--- config.mk ---
export PLATFORM = ihp-sg13g2
export DESIGN_NAME = scoreboard_arbiter
export DESIGN_NICKNAME = d
export VERILOG_FILES = /design/src/rtl/sb_pkg.sv /design/src/rtl/rr_arbiter.sv /design/src/rtl/scoreboard_arbiter.sv
export SDC_FILE = /design/constraint.sdc
export NUM_CORES = 1
export LEC_CHECK = 0
export BUFFER_PORTS_ARGS = -buffer_cell sg13g2_buf_1
export CAP_MARGIN = 10
export CORE_ASPECT_RATIO = 1.25
export CORE_MARGIN = 20
export CORE_UTILIZATION = 58
export CTS_BUF_LIST = sg13g2_buf_8
export CTS_CLUSTER_DIAMETER = 60
export CTS_CLUSTER_SIZE = 8
export DETAILED_ROUTE_END_ITERATION = 7
export HOLD_SLACK_MARGIN = 0.02
export PLACE_DENSITY = 0.95
export SYNTH_ARGS = -nofsm -noshare
export SYNTH_HDL_FRONTEND = slang
export SYNTH_HIERARCHICAL = 1
export SYNTH_SLANG_ARGS = --single-unit
--- constraint.sdc ---
create_clock -name i_clk -period 6.1 [get_ports i_clk]
set_input_delay 1.22 -clock i_clk [delete_from_list [all_inputs] [get_ports i_clk]]
set_output_delay 1.22 -clock i_clk [all_outputs]
set_load 0.03 [all_outputs]
--- src/rtl/sb_pkg.sv ---
// Shared types for the scoreboard arbiter: scoreboard entry layout, operation codes and FSM states.
package sb_pkg;

  localparam int PROC_COUNT  = 4;
  localparam int KEY_W       = 8;
  localparam int ENTRY_VAL_W = $clog2(PROC_COUNT);

  // key = command id, val = processor id that owns it
  typedef struct packed {
    logic [KEY_W-1:0]       key;
    logic [ENTRY_VAL_W-1:0] val;
  } entry_t;

  typedef enum logic [1:0] {
    SB_READ  = 2'd0,
    SB_WRITE = 2'd1,
    SB_FLUSH = 2'd2
  } sb_op_t;

  typedef enum logic [2:0] {
    ST_IDLE,
    ST_LOAD,
    ST_ISSUE,
    ST_WAIT,
    ST_RESP
  } arb_state_t;

endpackage

--- src/rtl/rr_arbiter.sv ---
// Round-robin arbiter with a priority class: prioritised requests win outright, ties rotate from i_ptr.
module rr_arbiter #(
  parameter  int N     = 4,
  localparam int IDX_W = $clog2(N)
) (
  input  logic [N-1:0]     i_req,
  input  logic [N-1:0]     i_prio,
  input  logic [IDX_W-1:0] i_ptr,
  output logic [N-1:0]     o_grant,
  output logic [IDX_W-1:0] o_idx,
  output logic             o_any
);

  logic [N-1:0]     w_cand;
  logic [IDX_W-1:0] w_pos;
  logic             w_found;

  assign w_cand = (|(i_req & i_prio)) ? (i_req & i_prio) : i_req;
  assign o_any  = |w_cand;

  always_comb begin
    // NOTE: every output gets a default before the loop so no path leaves a latch behind.
    o_grant = '0;
    o_idx   = '0;
    w_pos   = '0;
    w_found = 1'b0;
    for (int i = 0; i < N; i++) begin
      w_pos = IDX_W'((int'(i_ptr) + i) % N);
      if (!w_found && w_cand[w_pos]) begin
        w_found        = 1'b1;
        o_grant[w_pos] = 1'b1;
        o_idx          = w_pos;
      end
    end
  end

endmodule

--- src/rtl/scoreboard_arbiter.sv ---
// Serialises READ/WRITE/FLUSH requests onto the single scoreboard port, tracks its occupancy and
// flags a scoreboard that stops answering.
module scoreboard_arbiter
  import sb_pkg::*;
#(
  parameter  int NUM_REQ     = 4,
  parameter  int DEPTH       = PROC_COUNT,
  parameter  int VAL_W       = ENTRY_VAL_W,
  parameter  int TIMEOUT_CYC = 64,
  localparam int ID_W        = $clog2(NUM_REQ),
  localparam int CNT_W       = $clog2(DEPTH + 1)
) (
  input  logic                       i_clk,
  input  logic                       i_rst,
  input  logic [NUM_REQ-1:0]         i_req_valid,
  output logic [NUM_REQ-1:0]         o_req_ready,
  input  sb_op_t [NUM_REQ-1:0]       i_req_op,
  input  entry_t [NUM_REQ-1:0]       i_req_entry,
  output logic                       o_rsp_valid,
  input  logic                       i_rsp_ready,
  output logic [ID_W-1:0]            o_rsp_id,
  output logic                       o_rsp_exists,
  output logic [VAL_W-1:0]           o_rsp_val,
  output entry_t                     o_sb_entry,
  output logic                       o_sb_write,
  output logic                       o_sb_read,
  output logic                       o_sb_flush,
  input  logic                       i_sb_ack,
  input  logic                       i_sb_exists,
  input  logic [VAL_W-1:0]           i_sb_val,
  output logic [CNT_W-1:0]           o_count,
  output logic                       o_full,
  output logic                       o_busy,
  output logic                       o_err
);

  localparam int WC_W = $clog2(TIMEOUT_CYC + 1);
  localparam logic [CNT_W-1:0] DEPTH_C = CNT_W'(DEPTH);
  localparam logic [WC_W-1:0]  TO_C    = WC_W'(TIMEOUT_CYC);
  localparam logic [WC_W-1:0]  TO_M1   = WC_W'(TIMEOUT_CYC - 1);
  localparam logic [ID_W-1:0]  ID_MAX  = ID_W'(NUM_REQ - 1);

  arb_state_t         r_state;
  sb_op_t             r_op;
  logic [ID_W-1:0]    r_id;
  logic [ID_W-1:0]    r_ptr;
  entry_t             r_entry;
  logic               r_sb_write, r_sb_read, r_sb_flush;
  logic [WC_W-1:0]    r_wait_cnt;
  logic               r_err;
  logic [CNT_W-1:0]   r_count;
  logic               r_rsp_valid, r_rsp_exists;
  logic [VAL_W-1:0]   r_rsp_val;

  logic [NUM_REQ-1:0] w_elig, w_prio, w_grant;
  logic [ID_W-1:0]    w_idx;
  logic               w_any, w_full, w_ack, w_tick;

  assign w_full = (r_count == DEPTH_C);
  assign w_ack  = (r_state == ST_WAIT) && i_sb_ack;
  // timeout clock runs from the strobe cycle until the ack arrives
  assign w_tick = (r_state == ST_ISSUE) || ((r_state == ST_WAIT) && !i_sb_ack);

  // a full table masks writes; flushes form the priority class
  always_comb begin
    w_elig = '0;
    w_prio = '0;
    for (int i = 0; i < NUM_REQ; i++) begin
      w_elig[i] = i_req_valid[i] && !((i_req_op[i] == SB_WRITE) && w_full);
      w_prio[i] = (i_req_op[i] == SB_FLUSH);
    end
  end

  rr_arbiter #(.N(NUM_REQ)) u_rr (
    .i_req   (w_elig),
    .i_prio  (w_prio),
    .i_ptr   (r_ptr),
    .o_grant (w_grant),
    .o_idx   (w_idx),
    .o_any   (w_any)
  );

  always_ff @(posedge i_clk) begin
    // NOTE: all state is assigned with <= so every register samples pre-edge values.
    if (i_rst) begin
      r_state      <= ST_IDLE;
      r_op         <= SB_READ;
      r_id         <= '0;
      r_ptr        <= '0;
      r_entry      <= '0;
      r_sb_write   <= 1'b0;
      r_sb_read    <= 1'b0;
      r_sb_flush   <= 1'b0;
      r_wait_cnt   <= '0;
      r_err        <= 1'b0;
      r_count      <= '0;
      r_rsp_valid  <= 1'b0;
      r_rsp_exists <= 1'b0;
      r_rsp_val    <= '0;
    end else begin
      r_sb_write <= 1'b0;
      r_sb_read  <= 1'b0;
      r_sb_flush <= 1'b0;

      if (w_tick) begin
        if (r_wait_cnt != TO_C) r_wait_cnt <= r_wait_cnt + 1'b1;
        if (r_wait_cnt == TO_M1) r_err <= 1'b1;
      end

      case (r_state)
        ST_IDLE: begin
          if (w_any) begin
            r_op    <= i_req_op[w_idx];
            r_id    <= w_idx;
            r_entry <= i_req_entry[w_idx];
            r_state <= ST_LOAD;
          end
        end
        ST_LOAD: begin
          r_wait_cnt <= '0;
          r_sb_write <= (r_op == SB_WRITE);
          r_sb_read  <= (r_op == SB_READ);
          r_sb_flush <= (r_op == SB_FLUSH);
          r_state    <= ST_ISSUE;
        end
        ST_ISSUE: r_state <= ST_WAIT;
        ST_WAIT: begin
          if (i_sb_ack) begin
            r_rsp_valid  <= 1'b1;
            r_rsp_exists <= (r_op == SB_WRITE) ? 1'b1 : i_sb_exists;
            r_rsp_val    <= ((r_op != SB_WRITE) && i_sb_exists) ? i_sb_val : '0;
            case (r_op)
              SB_WRITE: if (r_count != DEPTH_C) r_count <= r_count + 1'b1;
              SB_FLUSH: if (i_sb_exists && (r_count != '0)) r_count <= r_count - 1'b1;
              default:  ;
            endcase
            r_state <= ST_RESP;
          end
        end
        ST_RESP: begin
          if (i_rsp_ready) begin
            r_rsp_valid <= 1'b0;
            r_ptr       <= (r_id == ID_MAX) ? '0 : r_id + 1'b1;
            r_state     <= ST_IDLE;
          end
        end
        default: r_state <= ST_IDLE;
      endcase
    end
  end

  assign o_req_ready  = ((r_state == ST_IDLE) && !i_rst) ? w_grant : '0;
  assign o_rsp_valid  = r_rsp_valid;
  assign o_rsp_id     = r_id;
  assign o_rsp_exists = r_rsp_exists;
  assign o_rsp_val    = r_rsp_val;
  assign o_sb_entry   = r_entry;
  assign o_sb_write   = r_sb_write;
  assign o_sb_read    = r_sb_read;
  assign o_sb_flush   = r_sb_flush;
  assign o_count      = r_count;
  assign o_full       = w_full;
  assign o_busy       = (r_state != ST_IDLE);
  assign o_err        = r_err;

  a_ack_in_wait: assert property (@(posedge i_clk) disable iff (i_rst)
    i_sb_ack |-> (r_state == ST_WAIT));
  a_one_strobe: assert property (@(posedge i_clk)
    $onehot0({r_sb_write, r_sb_read, r_sb_flush}));
  a_no_overflow: assert property (@(posedge i_clk) disable iff (i_rst)
    (w_ack && (r_op == SB_WRITE)) |-> (r_count != DEPTH_C));
  a_no_underflow: assert property (@(posedge i_clk) disable iff (i_rst)
    (w_ack && (r_op == SB_FLUSH) && i_sb_exists) |-> (r_count != '0));

endmodule

==> results of run 1 <==
-- registers in the layout, summed over array words and instances, names as in the netlist --
signal        count
o_sb_entry       10
r_wait_cnt        7
o_count           3
r_state           3
o_rsp_id          2
o_rsp_val         2
r_op              2
r_ptr             2
o_err             1
o_rsp_exists      1
o_rsp_valid       1
o_sb_flush        1
o_sb_read         1
o_sb_write        1
-- stage by stage --
stage | total power, uW | area, um2
6_report | 672 | 5590
3_5_place_dp | 500 | 5360
5_1_grt | 694 | 5590
3_3_place_gp | 494 | 5360
2_1_floorplan | 475 | 4840
4_1_cts | 674 | 5590
-- routing by layer --
layer,vias to the layer above,share of wire (%)
Metal1,1257,-
Metal2,1094,57
Metal3,113,37
Metal4,2,6.2
Metal5,-,0.17
-- cell usage after synthesis, drive strengths merged --
| library cell | count |
|---|---|
| mux4 | 12 |
| nand2b | 9 |
| nand4 | 2 |
| inv | 10 |
| and2 | 16 |
| nand3 | 6 |
| nor3 | 9 |
| o21ai | 15 |
| nor2 | 22 |
| tiehi | 1 |
| xor2 | 1 |
| nand2 | 42 |
| dfrbpq | 37 |
| or3 | 2 |
| a22oi | 10 |
| nor4 | 9 |
| nand3b | 6 |
| a221oi | 4 |
| a21oi | 26 |
| nor2b | 12 |
| xnor2 | 6 |
| buf | 13 |
| or2 | 4 |
| mux2 | 3 |
| and3 | 2 |
-- cells by family (layout without fill, tap and decap cells) --
family                 Yosys count  after routing  synth area share (%)
AND/OR/NAND/NOR                141            141                  29.0
AO/OA/AOI/OAI                   55             55                  12.2
flip-flops                      37             37                  39.6
buffers and inverters           23            121                  5.59
multiplexers                    15             15                  11.2
XOR/XNOR                         7              7                  2.22
other                            1             37                 0.158
-- power by group through the flow --
stage	combinational (uW)	sequential [uW]	clock (uW)
after floorplan	101	374	0
after CTS	137	362	175
final	138	362	172
after global placement	130	364	0
after global routing	149	363	182
after detailed placement	135	365	0
-- worst max-delay path: stages --
cell and delay [ns]:
buf_1 0.07, nand3b_1 0.10, and2_1 0.16, a22oi_1 0.18
a21oi_1 0.10, nand2b_2 0.15, nor4_1 0.16, and2_1 0.11
buf_1 0.14
-- worst min path at each step --
stage | endpoint | slack [ns]
after detailed placement | o_sb_entry[2]$_SDFFE_PP0P_ | 0.29
after floorplan | o_sb_read$_SDFF_PP0_ | 0.29
after CTS | o_sb_entry[2]$_SDFFE_PP0P_ | 0.30
final | o_sb_entry[2]$_SDFFE_PP0P_ | 0.30
after global routing | o_sb_entry[5]$_SDFFE_PP0P_ | 0.32
after global placement | o_rsp_valid$_SDFFE_PP0P_ | 0.28
-- cell type report --
class,instances,area [um2]
clock buffers,9,212
inverters,10,54.4
clock inverters,3,16.3
repair buffers,99,719
fillers,337,1900
tie cells,37,269
flip-flops and latches,37,1810
multi-input cells,218,2500
==> metrics.cfg, run 1 <==
[floorplan]
ios=88
well_tap_count=0
initial_utilization_pct=61.2
core-area_um2=7480
die_w_um=119
die_h_um=139
die_area_um2=16600
rows=25

[power]
pwr-share-clk_pct=25.5
p_leak_uw=0.149
p_sw_uw=153
power_density_nw_per_um2=120
ir_drop_mv=0.882
switching_share_pct=22.7
sequentialPowerShare_pct=53.9
p_comb_share_pct=20.6
p_int_uw=519

[detailed_routing]
drtIter0Drc=230
metal4WireLength_um=637
viasPerCell=5.97
first_pass_iters=4
drt_wl_total_mm=10.3
metal2_length_mm=5.88
drc=0
num_vias=2466
wl_metal3_mm=3.78
drt-wirelength-per-cell_um=25.0
drt.antenna.violating_nets=0

[setup_path]
cp.required_ns=4.88
start_kind=input pin
startpoint=i_req_op[1]
arrival_ns=2.40
path_class=in -> out
r2r-end=o_sb_entry[8]$_SDFFE_PP0P_
reg2reg_depth=13
cp-endpoint=o_req_ready[1]
cp-end-kind=output pin
reg2reg_setup_slack_ns=3.04
worstPathMaxFanout=7
r2r_start=o_count[0]$_SDFFE_PP0P_

[sta]
tns_ns=0
drv_fanout=0
max_slew.worst_pin.slew_ns=0.711
post-route-period-util_pct=59.3
period_needed_ns=3.62
hold_violations=0
setup_viol=0
slew_headroom_pct=71.7
fmax_ghz=0.276
hold_ws_ns=0.296
worst_slack_ns=2.48
fin_skew_ns=0.00185
drv_slew=0
rsz0062_at_grt=false

[yosys]
ys_seq_area_share_pct=39.6
synth_seq_cells=37
ys_types=37
synth_top_area_share_pct=39.6
netlist_area_um2=4580
syn-instance-count=279
yosysTopAreaCell=dfrbpq_1
synth_area_leaders=dfrbpq_1 (40%), mux4_1 (10%), nand2_1 (4.6%), a21oi_1 (4.4%), nor2_1 (3.5%)
avgSynthCellArea_um2=16.4
synth-warning-count=4

[place]
dp.cells=401
post-place-ws_ns=2.42
gp_congestion=0.608
place_hpwl_mm=8.49
port-buffer-count=87

[min_path]
min_path_type=reg -> reg
whs_path_depth=2
hp-start=o_sb_entry[2]$_SDFFE_PP0P_

[cells_and_area]
antenna_cells=0
nets=471
fin_util_pct=74.6
finalNonFillerCells=413
layout_commonest_cell=buf_1
drive_gt1_share_pct=9.20
syn_to_final_growth_pct=22.0
most-common-layout-cells=buf_1 (99), dfrbpq_1 (37), tiehi (37)

[global_routing]
top_usage_layer=Metal2
use_metal3_pct=10.9
metal4_usage_pct=0
gr-usage-all-layers_pct=8.57
grt_pass1_wl_mm=15.7
grt_pass1_vias=2323
grt_max_degree=9
gr-total-overflow=0
use_metal2_pct=25.1
grt_antenna_before_repair=0

[clock_network]
clockRootBuffer=buf_8
clk_pin_slew_ns=0.02
cts_buffers=9
htreeDepth=3
cts_setup_buffers=0
post_cts_resized=0
cts_buffer_depth=2
clk_latency_ns=0.17
cts_tree=done
clock-sinks=37
cts_hold_buf=0

[outcome]
outcome=finished, final reports clean

[run]
cap_violations=0

No activity file was read; power rests on OpenSTA's default activity.
==> run 2, diff against run 1 <==
--- a/config.mk
+++ b/config.mk
@@ -5,17 +5,18 @@
 export SDC_FILE = /design/constraint.sdc
 export NUM_CORES = 1
 export LEC_CHECK = 0
+export ABC_AREA = 1
 export BUFFER_PORTS_ARGS = -buffer_cell sg13g2_buf_1
 export CAP_MARGIN = 10
 export CORE_ASPECT_RATIO = 1.25
 export CORE_MARGIN = 20
-export CORE_UTILIZATION = 58
+export CORE_UTILIZATION = 55
 export CTS_BUF_LIST = sg13g2_buf_8
 export CTS_CLUSTER_DIAMETER = 60
 export CTS_CLUSTER_SIZE = 8
 export DETAILED_ROUTE_END_ITERATION = 7
 export HOLD_SLACK_MARGIN = 0.02
-export PLACE_DENSITY = 0.95
+export PLACE_DENSITY = 0.9
 export SYNTH_ARGS = -nofsm -noshare
 export SYNTH_HDL_FRONTEND = slang
 export SYNTH_HIERARCHICAL = 1
==> constraint.sdc (replaced) <==
create_clock -name i_clk -period 3.8 [get_ports i_clk]
set_input_delay 0.76 -clock i_clk [delete_from_list [all_inputs] [get_ports i_clk]]
set_output_delay 0.76 -clock i_clk [all_outputs]
set_load 0.03 [all_outputs]
==> run 2 against run 1 <==
- critical path depth rose by 8
- utilization shrank 3.0 points
- critical endpoint is now o_req_ready[0]
- clock power increased by 64%
- global-route usage shrank 0.27 points
==> metrics.cfg, run 2 <==
[outcome]
outcome=finished, final reports clean

[cells_and_area]
syn_to_final_growth_pct=21.8
largest_reg_flops=10  ; unchanged
seq_area_um2=1810  ; unchanged
multi_input_area_um2=2580  ; +3.0%
num-fill-cells=439  ; +30%
antenna_cells=0  ; unchanged
nets=568  ; +21%
drive_gt1_share_pct=7.45  ; -1.7 points
most-common-layout-cells=buf_1 (101), a21oi_1 (55), nand2_1 (49)
layout_commonest_cell=buf_1

[sta]
period_needed_ns=3.16
fin_skew_ns=0.00363  ; +0.00178 ns
hold_ws_ns=0.291  ; -0.00532 ns
setup_viol=0  ; unchanged
fmax_ghz=0.317
post-route-period-util_pct=83.0
tns_ns=0  ; unchanged
max_slew.worst_pin.slew_ns=0.270  ; -0.440 ns
slew_headroom_pct=89.2  ; +18 points
drv_slew=0  ; unchanged
drv_fanout=0  ; unchanged
rsz0062_at_grt=false
hold_violations=0  ; unchanged

[setup_path]
worstPathMaxFanout=8  ; +1
r2r-end=o_sb_entry[2]$_SDFFE_PP0P_
reg2reg_setup_slack_ns=1.02  ; -2.02 ns
cp.required_ns=3.04  ; -1.84 ns
reg2reg_depth=21  ; +8
cp-end-kind=output pin
path_class=in -> out
start_kind=input pin
r2r_start=o_count[0]$_SDFFE_PP0P_
arrival_ns=2.40  ; about the same

[clock_network]
clk_pin_slew_ns=0.03  ; about the same
cts_buffer_depth=2  ; unchanged
post_cts_resized=0  ; unchanged
cts_setup_buffers=0  ; unchanged
cts_hold_buf=0  ; unchanged
htreeDepth=3  ; unchanged
clock-sinks=37  ; unchanged
cts_tree=done
clk_latency_ns=0.17  ; about the same
clockRootBuffer=buf_8
cts_buffers=9  ; unchanged

[yosys]
synth_area_leaders=dfrbpq_1 (38%), a21oi_1 (10%), nand2_1 (7.4%), nand3_1 (6.4%), o21ai_1 (5.8%)
ys_types=28  ; -24%
avgSynthCellArea_um2=12.9  ; -21%
synth_top_area_share_pct=37.6  ; -2.0 points
ys_seq_area_share_pct=37.6  ; -2.0 points
yosysTopAreaCell=dfrbpq_1
synth_seq_cells=37  ; unchanged
synth_ff_type=dfrbpq_1
yosys.cell_count.top_type=a21oi_1
synth-warning-count=4  ; unchanged
syn-instance-count=374  ; +34%
netlist_area_um2=4830  ; +5.4%
yosys-top-cells-count=a21oi_1 (55), nand2_1 (49), inv_1 (40)

[detailed_routing]
drt-wirelength-per-cell_um=21.2  ; -15%
viasPerCell=5.53  ; -7.4%
drc=0  ; unchanged
drt_wl_total_mm=10.8  ; +4.7%
drt.antenna.violating_nets=0  ; unchanged
first_pass_iters=4  ; unchanged
num_vias=2819  ; +14%
drtIter0Drc=171  ; -26%

[global_routing]
grt_pass1_wl_mm=17.0  ; +8.2%
grt_max_degree=9  ; unchanged
gr-total-overflow=0  ; unchanged
grt_pass1_vias=2761  ; +19%
grt_antenna_before_repair=0  ; unchanged
gr-usage-all-layers_pct=8.30  ; -0.27 points

[min_path]
hp-start=r_op[0]$_SDFFE_PP0P_
min_to=o_sb_read$_SDFF_PP0_
whs_path_depth=1  ; -1
min_path_type=reg -> reg

[floorplan]
initial_utilization_pct=58.8  ; -2.4 points
die_area_um2=17900  ; +7.6%
die_h_um=145  ; +3.9%
ios=88  ; unchanged
die_w_um=124  ; +3.6%
well_tap_count=0  ; unchanged
core-area_um2=8210  ; +9.7%
rows=26  ; +4.0%

[place]
gp_congestion=0.616  ; +1.3%
place_hpwl_mm=9.03  ; +6.3%
port-buffer-count=87  ; unchanged

[power]
ir_drop_mv=2.12  ; +140%
power_density_nw_per_um2=192  ; +60%
p_leak_uw=0.168  ; +12%

[run]
cap_violations=0  ; unchanged

## run 2: cell count changes after synthesis, moves of 7 or more
cell | before | now
mux2_1 | 3 | 10
inv_1 | 10 | 40
nand3_1 | 6 | 34
o21ai_1 | 15 | 31
and2_1 | 16 | 1
a21oi_1 | 22 | 55
mux4_1 | 12 | 0
nor2b_1 | 9 | 17
nor3_1 | 7 | 14
nand2_1 | 29 | 49
## run 2: how the worst max path moves through the flow
stage / cells after the start / endpoint / from / slack [ns]
floorplan: 15 / o_req_ready[0] / i_req_op[2] / 1.05
global placement: 17 / o_req_ready[2] / i_req_op[0] / 0.79
detailed placement: 17 / o_req_ready[0] / i_req_op[2] / 0.71
CTS: 17 / o_req_ready[0] / i_req_op[2] / 0.66
global route: 17 / o_req_ready[0] / i_req_op[2] / 0.43
finish: 17 / o_req_ready[0] / i_req_op[2] / 0.64
## run 2: cell type report
class	count	share of cell area, %
Clock buffer	9	3.61
Clock inverter	3	0.278
Inverter	43	4.20
Multi-Input combinational cell	279	43.9
Sequential cell	37	30.8
Tie cell	37	4.57
Timing Repair Buffer	102	12.6
## run 2: routing by layer
| layer | up-vias | wire length [um] | track usage, % |
|---|---|---|---|
| Metal1 | 1500 | - | - |
| Metal2 | 1232 | 5890 | 22.5 |
| Metal3 | 84 | 4360 | 11.8 |
| Metal4 | 3 | 516 | 0.283 |
| Metal5 | - | 37 | 0 |
## run 2: worst max-delay path: stages
cell     delay, ns
buf_1         0.06
inv_1         0.05
nor3_1        0.05
nor2b_1       0.15
nand2_2       0.11
nand2_2       0.06
nor2_2        0.08
nand2_2       0.04
nand3_1       0.10
nand3_1       0.10
nand2_2       0.07
nor2_2        0.10
buf_1         0.18
nand3_1       0.12
nand3_1       0.08
nor2b_1       0.10
buf_1         0.17
## run 2: power breakdown
part	internal, uW	switching [uW]
Combinational	86.9	164
Sequential	579	18.1
Clock	176	106
Total	842	288
## run 2: kinds of logic after synthesis
family | synth area share, %
flip-flops | 37.6
AND/OR/NAND/NOR | 30.6
AO/OA/AOI/OAI | 17.6
buffers and inverters | 8.87
multiplexers | 3.76
XOR/XNOR | 1.50
other | 0.150
## run 2: through the flow
step / instance area [um2] / setup WS (ns) / std cells / total power, uW / util [%]
finish: 5880 / 0.644 / 510 / 1130 / 71.6
global route: 5880 / 0.431 / 510 / 1180 / 71.6
CTS: 5880 / 0.663 / 510 / 1140 / 71.6
detailed placement: 5650 / 0.710 / 498 / 852 / 68.8
global placement: 5650 / 0.785 / 498 / 843 / 68.8
floorplan: 5090 / 1.05 / 410 / 787 / -
